File: config.mk
export PLATFORM = ihp-sg13g2
export DESIGN_NAME = task2_sequencer
export DESIGN_NICKNAME = d
export VERILOG_FILES = /design/src/rtl/task2_pkg.sv /design/src/rtl/task2_sequencer_rr_arbiter.sv /design/src/rtl/task2_sequencer.sv
export SDC_FILE = /design/constraint.sdc
export NUM_CORES = 1
export LEC_CHECK = 0
export BUFFER_PORTS_ARGS = -buffer_cell sg13g2_buf_2
export CORE_MARGIN = 20
export CORE_UTILIZATION = 30
export DETAILED_ROUTE_END_ITERATION = 7
export GPL_TIMING_DRIVEN = 0
export SYNTH_ARGS = -nofsm -noshare
export SYNTH_HDL_FRONTEND = slang
export SYNTH_SLANG_ARGS = --single-unit
File: constraint.sdc
create_clock -name clock -period 1.3 [get_ports clock]
set_input_delay 0.26 -clock clock [delete_from_list [all_inputs] [get_ports clock]]
set_output_delay 0.26 -clock clock [all_outputs]
set_load 0.02 [all_outputs]
File: src/rtl/task2_pkg.sv
// task2_pkg
//   Shared definitions for the task2 front-end slice.
//   - W_DEFAULT : default word width of the task2 data path
//   - state_t   : sequencer FSM states (S_IDLE, S_STREAM, S_GAP)
package task2_pkg;

    localparam int unsigned W_DEFAULT = 33;

    typedef enum logic [1:0] {
        S_IDLE   = 2'd0,
        S_STREAM = 2'd1,
        S_GAP    = 2'd2
    } state_t;

endpackage

File: src/rtl/task2_sequencer_rr_arbiter.sv
// rr_arbiter
//   Combinational N-way round-robin pick: the first requester at or after
//   ptr (wrapping) wins.
//   Ports:
//     req    in   N    request vector
//     ptr    in   IW   highest-priority index
//     grant  out  N    one-hot grant (zero when no request)
//     index  out  IW   index of the granted requester
//     any    out  1    at least one request present
module rr_arbiter
    import task2_pkg::*;
#(
    parameter int unsigned N  = 2,
    parameter int unsigned IW = (N > 1) ? $clog2(N) : 1
) (
    input  logic [N-1:0]  req,
    input  logic [IW-1:0] ptr,
    output logic [N-1:0]  grant,
    output logic [IW-1:0] index,
    output logic          any
);

    logic [N-1:0] hi_mask;
    logic [N-1:0] pick;
    logic         found;

    // Requests at or above ptr take precedence; if there are none the
    // search wraps to the lowest-indexed request.
    always_comb begin
        hi_mask = '0;
        for (int unsigned i = 0; i < N; i++) begin
            hi_mask[i] = (i >= 32'(ptr));
        end
        pick  = (|(req & hi_mask)) ? (req & hi_mask) : req;
        grant = '0;
        index = '0;
        found = 1'b0;
        for (int unsigned i = 0; i < N; i++) begin
            if (!found && pick[i]) begin
                found    = 1'b1;
                grant[i] = 1'b1;
                index    = IW'(i);
            end
        end
        any = |req;
    end

endmodule

File: src/rtl/task2_sequencer.sv
// task2_sequencer
//   Shares one task2 analyzer core between N word-stream requesters.
//   Round-robin arbitration per packet, registered data/start toward the
//   core, a minimum idle gap between packets, packet-length truncation and
//   stall timeout.
//   Ports:
//     clock      in   1      single clock, posedge
//     reset      in   1      synchronous, active-high
//     req_valid  in   N      requester i has a word
//     req_data   in   N*W    word of requester i at [i*W +: W]
//     req_last   in   N      word is the last of its packet
//     req_ready  out  N      one-hot or zero; accept when valid & ready
//     data       out  W      registered word to task2
//     start      out  1      registered; 1 = data carries a packet word
//     grant_id   out  IW     owner of current or last packet
//     busy       out  1      sequencer not idle
//     trunc      out  1      pulse: packet cut at MAX_LEN
//     tmo        out  1      pulse: packet aborted on stall timeout
module task2_sequencer
    import task2_pkg::*;
#(
    parameter int unsigned N       = 2,
    parameter int unsigned W       = W_DEFAULT,
    parameter int unsigned GAP     = 2,
    parameter int unsigned MAX_LEN = 16,
    parameter int unsigned TIMEOUT = 8,
    localparam int unsigned IW     = (N > 1) ? $clog2(N) : 1
) (
    input  logic            clock,
    input  logic            reset,
    input  logic [N-1:0]    req_valid,
    input  logic [N*W-1:0]  req_data,
    input  logic [N-1:0]    req_last,
    output logic [N-1:0]    req_ready,
    output logic [W-1:0]    data,
    output logic            start,
    output logic [IW-1:0]   grant_id,
    output logic            busy,
    output logic            trunc,
    output logic            tmo
);

    localparam int unsigned LW = $clog2(MAX_LEN + 1);
    localparam int unsigned SW = $clog2(TIMEOUT + 1);
    localparam int unsigned GW = $clog2(GAP + 1);

    state_t        state_q, state_d;
    logic [IW-1:0] grant_q, grant_d;
    logic [IW-1:0] ptr_q, ptr_d;
    logic [N-1:0]  owner_q, owner_d;
    logic [W-1:0]  data_q, data_d;
    logic          start_q, start_d;
    logic          trunc_q, trunc_d;
    logic          tmo_q, tmo_d;
    logic [LW-1:0] len_q, len_d, len_inc;
    logic [SW-1:0] stall_q, stall_d, stall_inc;
    logic [GW-1:0] gap_q, gap_d;

    logic [N-1:0]  arb_grant;
    logic [IW-1:0] arb_index;
    logic          arb_any;

    logic          acc_valid;
    logic          acc_last;
    logic [W-1:0]  acc_word;
    logic          end_pkt;

    rr_arbiter #(
        .N  (N),
        .IW (IW)
    ) u_arb (
        .req   (req_valid),
        .ptr   (ptr_q),
        .grant (arb_grant),
        .index (arb_index),
        .any   (arb_any)
    );

    assign acc_valid = req_valid[grant_q];
    assign acc_last  = req_last[grant_q];
    assign acc_word  = req_data[32'(grant_q) * W +: W];

    assign len_inc   = (len_q == LW'(MAX_LEN))   ? len_q   : len_q + LW'(1);
    assign stall_inc = (stall_q == SW'(TIMEOUT)) ? stall_q : stall_q + SW'(1);

    always_comb begin
        state_d = state_q;
        grant_d = grant_q;
        ptr_d   = ptr_q;
        owner_d = owner_q;
        data_d  = data_q;
        start_d = 1'b0;
        trunc_d = 1'b0;
        tmo_d   = 1'b0;
        len_d   = len_q;
        stall_d = stall_q;
        gap_d   = gap_q;
        end_pkt = 1'b0;

        case (state_q)
            S_IDLE: begin
                if (arb_any) begin
                    grant_d = arb_index;
                    owner_d = arb_grant;
                    len_d   = '0;
                    stall_d = '0;
                    state_d = S_STREAM;
                end
            end
            S_STREAM: begin
                if (acc_valid) begin
                    data_d  = acc_word;
                    start_d = 1'b1;
                    len_d   = len_inc;
                    stall_d = '0;
                    // last on the MAX_LEN word is a normal end, not a cut
                    if (acc_last) begin
                        end_pkt = 1'b1;
                    end else if (len_inc == LW'(MAX_LEN)) begin
                        end_pkt = 1'b1;
                        trunc_d = 1'b1;
                    end
                end else begin
                    stall_d = stall_inc;
                    if (stall_inc == SW'(TIMEOUT)) begin
                        end_pkt = 1'b1;
                        tmo_d   = 1'b1;
                    end
                end
                if (end_pkt) begin
                    state_d = S_GAP;
                    gap_d   = '0;
                    ptr_d   = (grant_q == IW'(N - 1)) ? '0 : grant_q + IW'(1);
                end
            end
            S_GAP: begin
                gap_d = gap_q + GW'(1);
                if (gap_q == GW'(GAP - 1)) begin
                    state_d = S_IDLE;
                end
            end
            default: state_d = S_IDLE;
        endcase
    end

    always_ff @(posedge clock) begin
        if (reset) begin
            state_q <= S_IDLE;
            grant_q <= '0;
            ptr_q   <= '0;
            owner_q <= '0;
            data_q  <= '0;
            start_q <= 1'b0;
            trunc_q <= 1'b0;
            tmo_q   <= 1'b0;
            len_q   <= '0;
            stall_q <= '0;
            gap_q   <= '0;
        end else begin
            state_q <= state_d;
            grant_q <= grant_d;
            ptr_q   <= ptr_d;
            owner_q <= owner_d;
            data_q  <= data_d;
            start_q <= start_d;
            trunc_q <= trunc_d;
            tmo_q   <= tmo_d;
            len_q   <= len_d;
            stall_q <= stall_d;
            gap_q   <= gap_d;
        end
    end

    assign req_ready = (state_q == S_STREAM) ? owner_q : '0;
    assign data      = data_q;
    assign start     = start_q;
    assign grant_id  = grant_q;
    assign busy      = (state_q != S_IDLE);
    assign trunc     = trunc_q;
    assign tmo       = tmo_q;

endmodule

==> results.tsv, run 1 <==
metric	value	unit
status	completed	
ratio of cells with drive above 1 in the final layout	0.2564	
CTS tree	done	
Die Y	170.9	um
clock-pin slew on the worst setup and hold paths	0.05	ns
First-pass DRT Iterations	4	
Tmin final	1.259	ns
Critical Path AT	1.00	ns
synth top area cells	dfrbpq_1 50%, a21oi_1 14%, nor2_1 12%, nor2b_1 7.6%, buf_1 1.8%	
GR peak layer	Metal2	
post-layout worst setup margin	0.04116	ns
GRT Metal3 Usage	0.08920	
RSZ-0062 raised after global routing	yes	
CORE AREA	16290	sq um
fraction of the cycle the final worst path needs	0.9683	
CP startpoint kind	flip-flop	
Metal4 usage	0.0003151	
Final Max Slew Viols	0	
layout net count	616	
CTS H-Tree Depth	3	
die area	29210	sq um
first-pass GRT wire length	19.93	mm
final hold viol count	0	
Rows	33	
Setup CP Type	flip-flop to output port	
Layout area overhead	36.89	%
CP endpoint kind	output port	
sequential element share of the synthesized area	0.4956	
Clock Latency Late Sink	0.24	ns
worst slew pin tran	0.3202	ns
clk buf depth	2	
DPL Wire Length	10.95	mm
Post-Route WL	13.09	mm
Leakage	609.4	nW
Clock Sinks	52	
Via density	5.137	
Synth top area share	0.4956	
areal power density over the cells	504.6	nW/um^2
Max Freq	0.7944	GHz
drt drc	0	
worst vdd ir	6.144	mV
#FFs+latches synth	52	
relative slew slack	0.8723	
remaining antenna violation count after routing	0	
final setup fails	0	
max-fanout violation count	0	
grt ovf	0	
post-layout util	0.4320	
Unique masters post-synth	25	
Post-DP Area	6661	sq um
GP Congestion	0.5236	
TritonCTS buffer count	9	
Via Count	2805	
vias in the first global route	2920	
synthesized area	5140	sq um
pre-CTS setup slack	-0.4579	ns
fin area	7036	sq um
total negative slack	0	ns
Tapcells	0	
Main synth FF type	dfrbpq_1	
largest net degree at the start of global routing	9	
die width	170.9	um
GR Layer Usage Metal2	0.1673	
Top Ports	112	
Setup Skew	0.004988	ns
max_cap viols	0	
leading area contributor after synthesis	dfrbpq_1	
Syn. warnings	1	
Syn Area/Cell	14.73	sq um
Starting Density	0.3156	
critical path required time	1.04	ns
clock root cell	buf_4	
# diodes	0	
Iteration-0 DRC Markers	118	
antenna violations before repair	0	
Crit Path Max Fanout	8	
Total GRT Usage	0.06187	
routed length per instance	23.97	um
Hold WC Path Type	input pin to flip-flop	
Syn Inst Count	349	
Port Buffer Count	110	
hold buffer count at CTS	0	
==> kinds of logic (layout without fill, tap and decap cells) <==
group | count (synthesis) | count (layout) | synth area share
DFF | 52 | 52 | 0.4956
other | 1 | 52 | 0.001412
AOI/OAI and AO/OA | 99 | 99 | 0.1807
muxes | 3 | 3 | 0.01059
and+or+nand+nor | 166 | 166 | 0.2644
buffers and inverters | 28 | 174 | 0.04730
==> worst max-delay path: stages, from the launching register on <==
cell and delay [ns]:
dfrbpq_2 0.22, buf_16 0.09, buf_16 0.07, buf_16 0.07, buf_16 0.07, buf_16 0.07
and2_1 0.10, buf_8 0.08
==> state kept, by name, summed over array words and instances (netlist names) <==
| name | count |
|---|---|
| data | 33 |
| gap_q | 2 |
| grant_id | 1 |
| len_q | 5 |
| owner_q | 1 |
| ptr_q | 1 |
| stall_q | 4 |
| start | 1 |
| state_q | 2 |
| tmo | 1 |
| trunc | 1 |
==> stage by stage <==
step           power (mW)  instances  hold slack, ns
2_1_floorplan       2.662        400          0.2822
3_3_place_gp        2.869        510          0.2911
3_5_place_dp        2.908        531          0.2981
4_1_cts             3.570        544          0.1811
5_1_grt             3.710        546          0.1815
6_report            3.550        546          0.1974
==> cell usage after synthesis, drive strengths merged (3+ instances only) <==
cell type	instances
a21o	4
a21oi	78
a22oi	6
and2	5
buf	22
dfrbpq	52
inv	6
mux2	3
nand2	8
nand2b	5
nand3	3
nor2	87
nor2b	43
nor3	4
o21ai	10
or2	3
==> power by group <==
| group | switching, mW | internal [mW] |
|---|---|---|
| logic | 0.335 | 0.286 |
| registers | 0.0360 | 2.27 |
| clock network | 0.357 | 0.265 |
==> layer usage <==
metal | share of wire | routed length [um] | up-vias
Metal3 | 0.41 | 5369 | 39
Metal5 | 0 | 0 | -
Metal2 | 0.58 | 7552 | 1226
Metal4 | 0.013 | 165 | 0
Metal1 | - | - | 1540
==> cell type report <==
class | instances | area (sq um)
Buffer | 21 | 263.1
Clock buffer | 9 | 130.6
Clock inverter | 4 | 21.77
Fill cell | 1039 | 9250
Inverter | 6 | 32.66
Multi-Input combinational cell | 268 | 2342
Sequential cell | 52 | 2549
Tie cell | 52 | 377.4
Timing Repair Buffer | 134 | 1319
==> timing repair <==
| item | in CTS | in global routing |
|---|---|---|
| setup buffers | 1 | 2 |
| hold endpoints to repair | 0 | 0 |
| resized for setup | 21 | 8 |
| pin swaps | 0 | 0 |
| endpoints found under the setup margin | 41 | 32 |
==> worst paths after layout <==
| check | startpoint | to | slack, ns | depth (start not counted) |
|---|---|---|---|---|
| worst max-delay path | grant_id$_SDFFE_PP0P_ | req_ready[1] | 0.04 | 7 |
| worst min-delay path | reset | state_q[0]$_SDFFE_PP0P_ | 0.20 | 2 |
| worst max register to register | grant_id$_SDFFE_PP0P_ | len_q[3]$_SDFFE_PP0P_ | 0.08 | 9 |
| worst min register to register | data[23]$_SDFFE_PP0P_ | data[23]$_SDFFE_PP0P_ | 0.31 | 2 |
==> placed cells by master, fill, tap and decap left out, types with 3 or more instances in the layout <==
master    netlist  routed
a21o_1          4       4
a21oi_1        78      78
a22oi_1         6       6
and2_1          5       5
buf_1          13      25
buf_16          0       5
buf_2           6     121
buf_4           1      11
dfrbpq_1       52      51
inv_1           6      10
mux2_1          3       3
nand2_1         8       8
nand2b_1        5       5
nand3_1         3       3
nor2_1         87      87
nor2b_1        43      43
nor3_1          4       4
o21ai_1        10      10
or2_1           3       3
tiehi           1      52
Power figures use the tool's default switching activity.
==> inputs of run 2 (changes only) <==
Settings changed: CTS_BUF_LIST from default to sg13g2_buf_8.
==> run 2 against run 1 <==
Compared with the run above: die area unchanged; clock power increased by 47%; largest cell class unchanged; sequential cell count unchanged; fmax increased by 4.3%; routed wire length increased by 0.40%; cell area increased by 1.4%; count of clock-buffer cells in the layout unchanged; non-clock buffer count increased by 1; register-to-register slack improved by 0.02 ns; final cell count increased by 0.18%; sequential share of layout area decreased by 0.51 points; first-iteration DRC count increased by 9.3%.
==> results.tsv, run 2 (synthesis results as in run 1) <==
metric	value	unit
Max Freq	0.8284	GHz
vias in the first global route	2917	
family with the most delay on the worst path	buffers and inverters	
CP peak stage delay	0.22	ns
worst slew pin tran	0.3171	ns
ratio of cells with drive above 1 in the final layout	0.2559	
Total GRT Usage	0.06173	
final hold viol count	0	
Clock Sinks	52	
most frequent CP cell	buf_16	
max-fanout violation count	0	
# diodes	0	
CTS tree	done	
antenna violations before repair	0	
Via Count	2824	
Hold WC Path Type	input pin to flip-flop	
clk buf depth	2	
WL Metal4	305	um
status	completed	
relative slew slack	0.8735	
CP startpoint kind	flip-flop	
Non-Filler Instances	547	
Critical Path, Cell by Cell	buf_16 -> buf_16 -> buf_16 -> buf_16 -> buf_16 -> and2_1 -> buf_8	
Rows	33	
total length of routed Metal3 wires	5.351	mm
First-pass DRT Iterations	5	
Leakage	605.8	nW
Starting Density	0.3156	
Die Y	170.9	um
Via density	5.163	
total power	3.860	mW
drt drc	0	
Metal2 Routed Length	7.462	mm
remaining antenna violation count after routing	0	
fraction of the cycle the final worst path needs	0.9285	
critical path required time	1.04	ns
Slowest-stage cell, CP	dfrbpq_2	
most common cell after layout, fill and taps aside	buf_2	
CTS H-Tree Depth	3	
Multi-input gate area	2342	sq um
Tmin final	1.207	ns
max_cap viols	0	
top sig layer	Metal5	
largest net degree at the start of global routing	9	
grt ovf	0	
dpl cells	531	
Setup Skew	0.002820	ns
die width	170.9	um
RSZ-0062 raised after global routing	no	
CP endpoint kind	output port	
Final Max Slew Viols	0	
first-pass GRT wire length	19.92	mm
Setup CP Type	flip-flop to output port	
clock root cell	buf_8	
routed length per instance	24.02	um
Critical Path AT	0.95	ns
fill count	1034	
layout net count	617	
Port Buffer Count	110	
die area	29210	sq um
Post-Route WL	13.14	mm
Storage cell area	2549	sq um
GP Congestion	0.5236	
CORE AREA	16290	sq um
DPL Wire Length	10.95	mm
most frequent cells in the layout	119 x buf_2, 87 x nor2_1, 78 x a21oi_1, 52 x tiehi, 51 x dfrbpq_1	
hold buffer count at CTS	0	
clock-pin slew on the worst setup and hold paths	0.03	ns
final setup fails	0	
max FFs per register	33	
Crit Path Max Fanout	8	
Buf/Inv on CP	6	
TritonCTS buffer count	9	
worst vdd ir	6.170	mV
Layout area overhead	38.83	%
areal power density over the cells	540.9	nW/um^2
Iteration-0 DRC Markers	129	
Tapcells	0	
Top Ports	112	
Clock Latency Late Sink	0.17	ns
run 2: changes by cell type in the layout (fill, tap and decap cells not counted), sizes merged:
| cell | delta |
|---|---|
| buf | +1 |
run 2: per-stage QoR:
stage	utilization	setup slack (ns)	TNS [ns]	instance area, sq um	hold slack [ns]
2_1_floorplan	-	0.2196	0	5510	0.2822
3_3_place_gp	0.3996	0.02338	0	6508	0.2911
3_5_place_dp	0.4090	-0.4579	-8.152	6661	0.2981
4_1_cts	0.4287	-0.05058	-0.05058	6982	0.2481
5_1_grt	0.4382	0.01043	0	7136	0.2614
6_report	0.4382	0.09291	0	7136	0.2610
run 2: worst paths after layout:
path	start	endpoint	slack [ns]	depth (start not counted)
worst max-delay path	grant_id$_SDFFE_PP0P_	req_ready[1]	0.09	7
worst min-delay path	reset	state_q[0]$_SDFFE_PP0P_	0.26	2
worst max register to register	grant_id$_SDFFE_PP0P_	data[26]$_SDFFE_PP0P_	0.10	8
worst min register to register	owner_q[0]$_SDFFE_PP0P_	owner_q[0]$_SDFFE_PP0P_	0.30	2
run 2: worst register-to-register path, stage delays in order, from the launching register on:
cell and delay [ns]:
dfrbpq_2 0.22, buf_16 0.09, mux2_1 0.19, nand2_1 0.07, buf_4 0.12, buf_2 0.10
buf_2 0.14, a21oi_1 0.10, nor2_1 0.06
run 2: what timing repair did:
| item | 4_1_cts | 5_1_grt |
|---|---|---|
| endpoints found under the setup margin | 39 | 29 |
| setup buffers | 0 | 4 |
| endpoints found under the hold margin | 0 | 0 |
| gates resized for setup | 21 | 10 |
run 2: power by group:
part | internal, mW | switching [mW]
clock | 0.519 | 0.396
sequential | 2.28 | 0.0368
combinational | 0.290 | 0.336
run 2: area by class of cell:
type                            count  share of cell area
Sequential cell                    52              0.3572
Multi-Input combinational cell    268              0.3282
Timing Repair Buffer              135              0.1874
Tie cell                           52             0.05289
Buffer                             21             0.03687
Clock buffer                        9             0.02975
Inverter                            6            0.004577
Clock inverter                      4            0.003051
run 2: per-layer routing:
metal	up-vias	GRT usage
Metal2	1229	0.1662
Metal4	5	0.001260
Metal3	49	0.08884
Metal1	1541	-
Metal5	-	0
==> inputs of run 3 (changes only) <==
Settings changed: PLACE_DENSITY from default to 0.49.
==> run 3 against run 2 <==
Compared with the run above: sequential share of layout area stayed put; via count is 3.3% lower; final cell count is 0.37% lower; sequential power hardly changed; critical path type unchanged; highest routed layer is now Metal4.
==> results.tsv, run 3 (synthesis results as in run 1) <==
metric	value	unit
CTS H-Tree Depth	3	
Setup CP Type	flip-flop to output port	
First-pass DRT Iterations	4	
TritonCTS buffer count	9	
worst vdd ir	6.438	mV
CP startpoint kind	flip-flop	
ratio of cells with drive above 1 in the final layout	0.2606	
relative slew slack	0.8691	
Port Buffer Count	110	
fraction of the cycle the final worst path needs	0.9227	
max_cap viols	0	
Via Count	2732	
DPL Wire Length	10.88	mm
post-layout util	0.4382	
Post-Route WL	13.13	mm
Max Freq	0.8337	GHz
status	completed	
most common cell after layout, fill and taps aside	buf_2	
GR peak layer	Metal2	
Setup Skew	0.002337	ns
total power	3.866	mW
total negative slack	0	ns
Tapcells	0	
CTS tree	done	
Hold WC Path Type	input pin to flip-flop	
Tmin final	1.200	ns
final setup fails	0	
Via density	5.013	
RR Startpoint	grant_id$_SDFFE_PP0P_	
fin area	7136	sq um
Final Max Slew Viols	0	
die width	170.9	um
Crit Path Max Fanout	8	
GR Layer Usage Metal2	0.1632	
die area	29210	sq um
Total GRT Usage	0.06331	
GP Congestion	0.5504	
clock root cell	buf_8	
Iteration-0 DRC Markers	97	
grt ovf	0	
largest net degree at the start of global routing	9	
Metal4 usage	0	
GRT Metal3 Usage	0.09765	
most frequent cells in the layout	119 x buf_2, 87 x nor2_1, 78 x a21oi_1, 52 x tiehi, 51 x dfrbpq_1	
max FFs per register	33	
final hold viol count	0	
CORE AREA	16290	sq um
Critical path origin	grant_id$_SDFFE_PP0P_	
areal power density over the cells	541.8	nW/um^2
vias in the first global route	2992	
Clock Latency Late Sink	0.18	ns
pre-CTS setup slack	-0.4604	ns
worst slew pin tran	0.3282	ns
layout net count	615	
Top Ports	112	
post-layout worst setup margin	0.1005	ns
Clock Sinks	52	
clk buf depth	2	
critical path required time	1.04	ns
Post-DP Area	6661	sq um
RSZ-0062 raised after global routing	no	
Leakage	601.7	nW
routed length per instance	24.09	um
drt drc	0	
Die Y	170.9	um
remaining antenna violation count after routing	0	
Starting Density	0.3156	
hold_sp	reset	
Critical Path AT	0.94	ns
CP endpoint kind	output port	
Layout area overhead	38.83	%
antenna violations before repair	0	
first-pass GRT wire length	20.17	mm
clock-pin slew on the worst setup and hold paths	0.03	ns
max-fanout violation count	0	
Rows	33	
# diodes	0	
[run 3: power by group]
group / total, mW / internal [mW] / switching (mW)
logic: 0.628 / 0.292 / 0.337
registers: 2.32 / 2.28 / 0.0360
clock network: 0.920 / 0.519 / 0.400
[run 3: critical path: stages (launching register included)]
cell      delay [ns]
dfrbpq_2        0.22
buf_16          0.09
buf_16          0.07
buf_16          0.07
buf_16          0.07
buf_16          0.07
and2_1          0.10
buf_8           0.08
[run 3: final cells by class]
type / instances / area, sq um
Clock inverter: 4 / 21.77
Tie cell: 52 / 377.4
Buffer: 21 / 272.2
Clock buffer: 9 / 212.3
Multi-Input combinational cell: 268 / 2348
Sequential cell: 52 / 2549
Inverter: 6 / 32.66
Fill cell: 1051 / 9150
Timing Repair Buffer: 133 / 1323
[run 3: layer usage]
| layer | up-vias | wire, um |
|---|---|---|
| Metal1 | 1547 | - |
| Metal2 | 1159 | 7382 |
| Metal3 | 26 | 5633 |
| Metal4 | 0 | 112 |
| Metal5 | - | 0 |
[run 3: final timing paths]
kind / cells past startpoint / slack, ns / end
min: 2 / 0.24 / state_q[0]$_SDFFE_PP0P_
max: 7 / 0.10 / req_ready[1]
min reg2reg: 2 / 0.30 / data[11]$_SDFFE_PP0P_
max reg2reg: 5 / 0.14 / len_q[2]$_SDFFE_PP0P_
[run 3: through the flow]
stage,std cells,hold slack (ns)
finish,545,0.2417
global placement,510,0.2903
detailed placement,531,0.2944
CTS,544,0.2355
floorplan,400,0.2822
global route,545,0.2334
[run 3: timing repair]
action,4_1_cts,5_1_grt
cloned,0,0
pin swaps,0,0
setup buffers,0,2
hold buffers,0,0
setup endpoints to repair,40,34
gates resized for setup,26,8
hold endpoints to repair,0,0
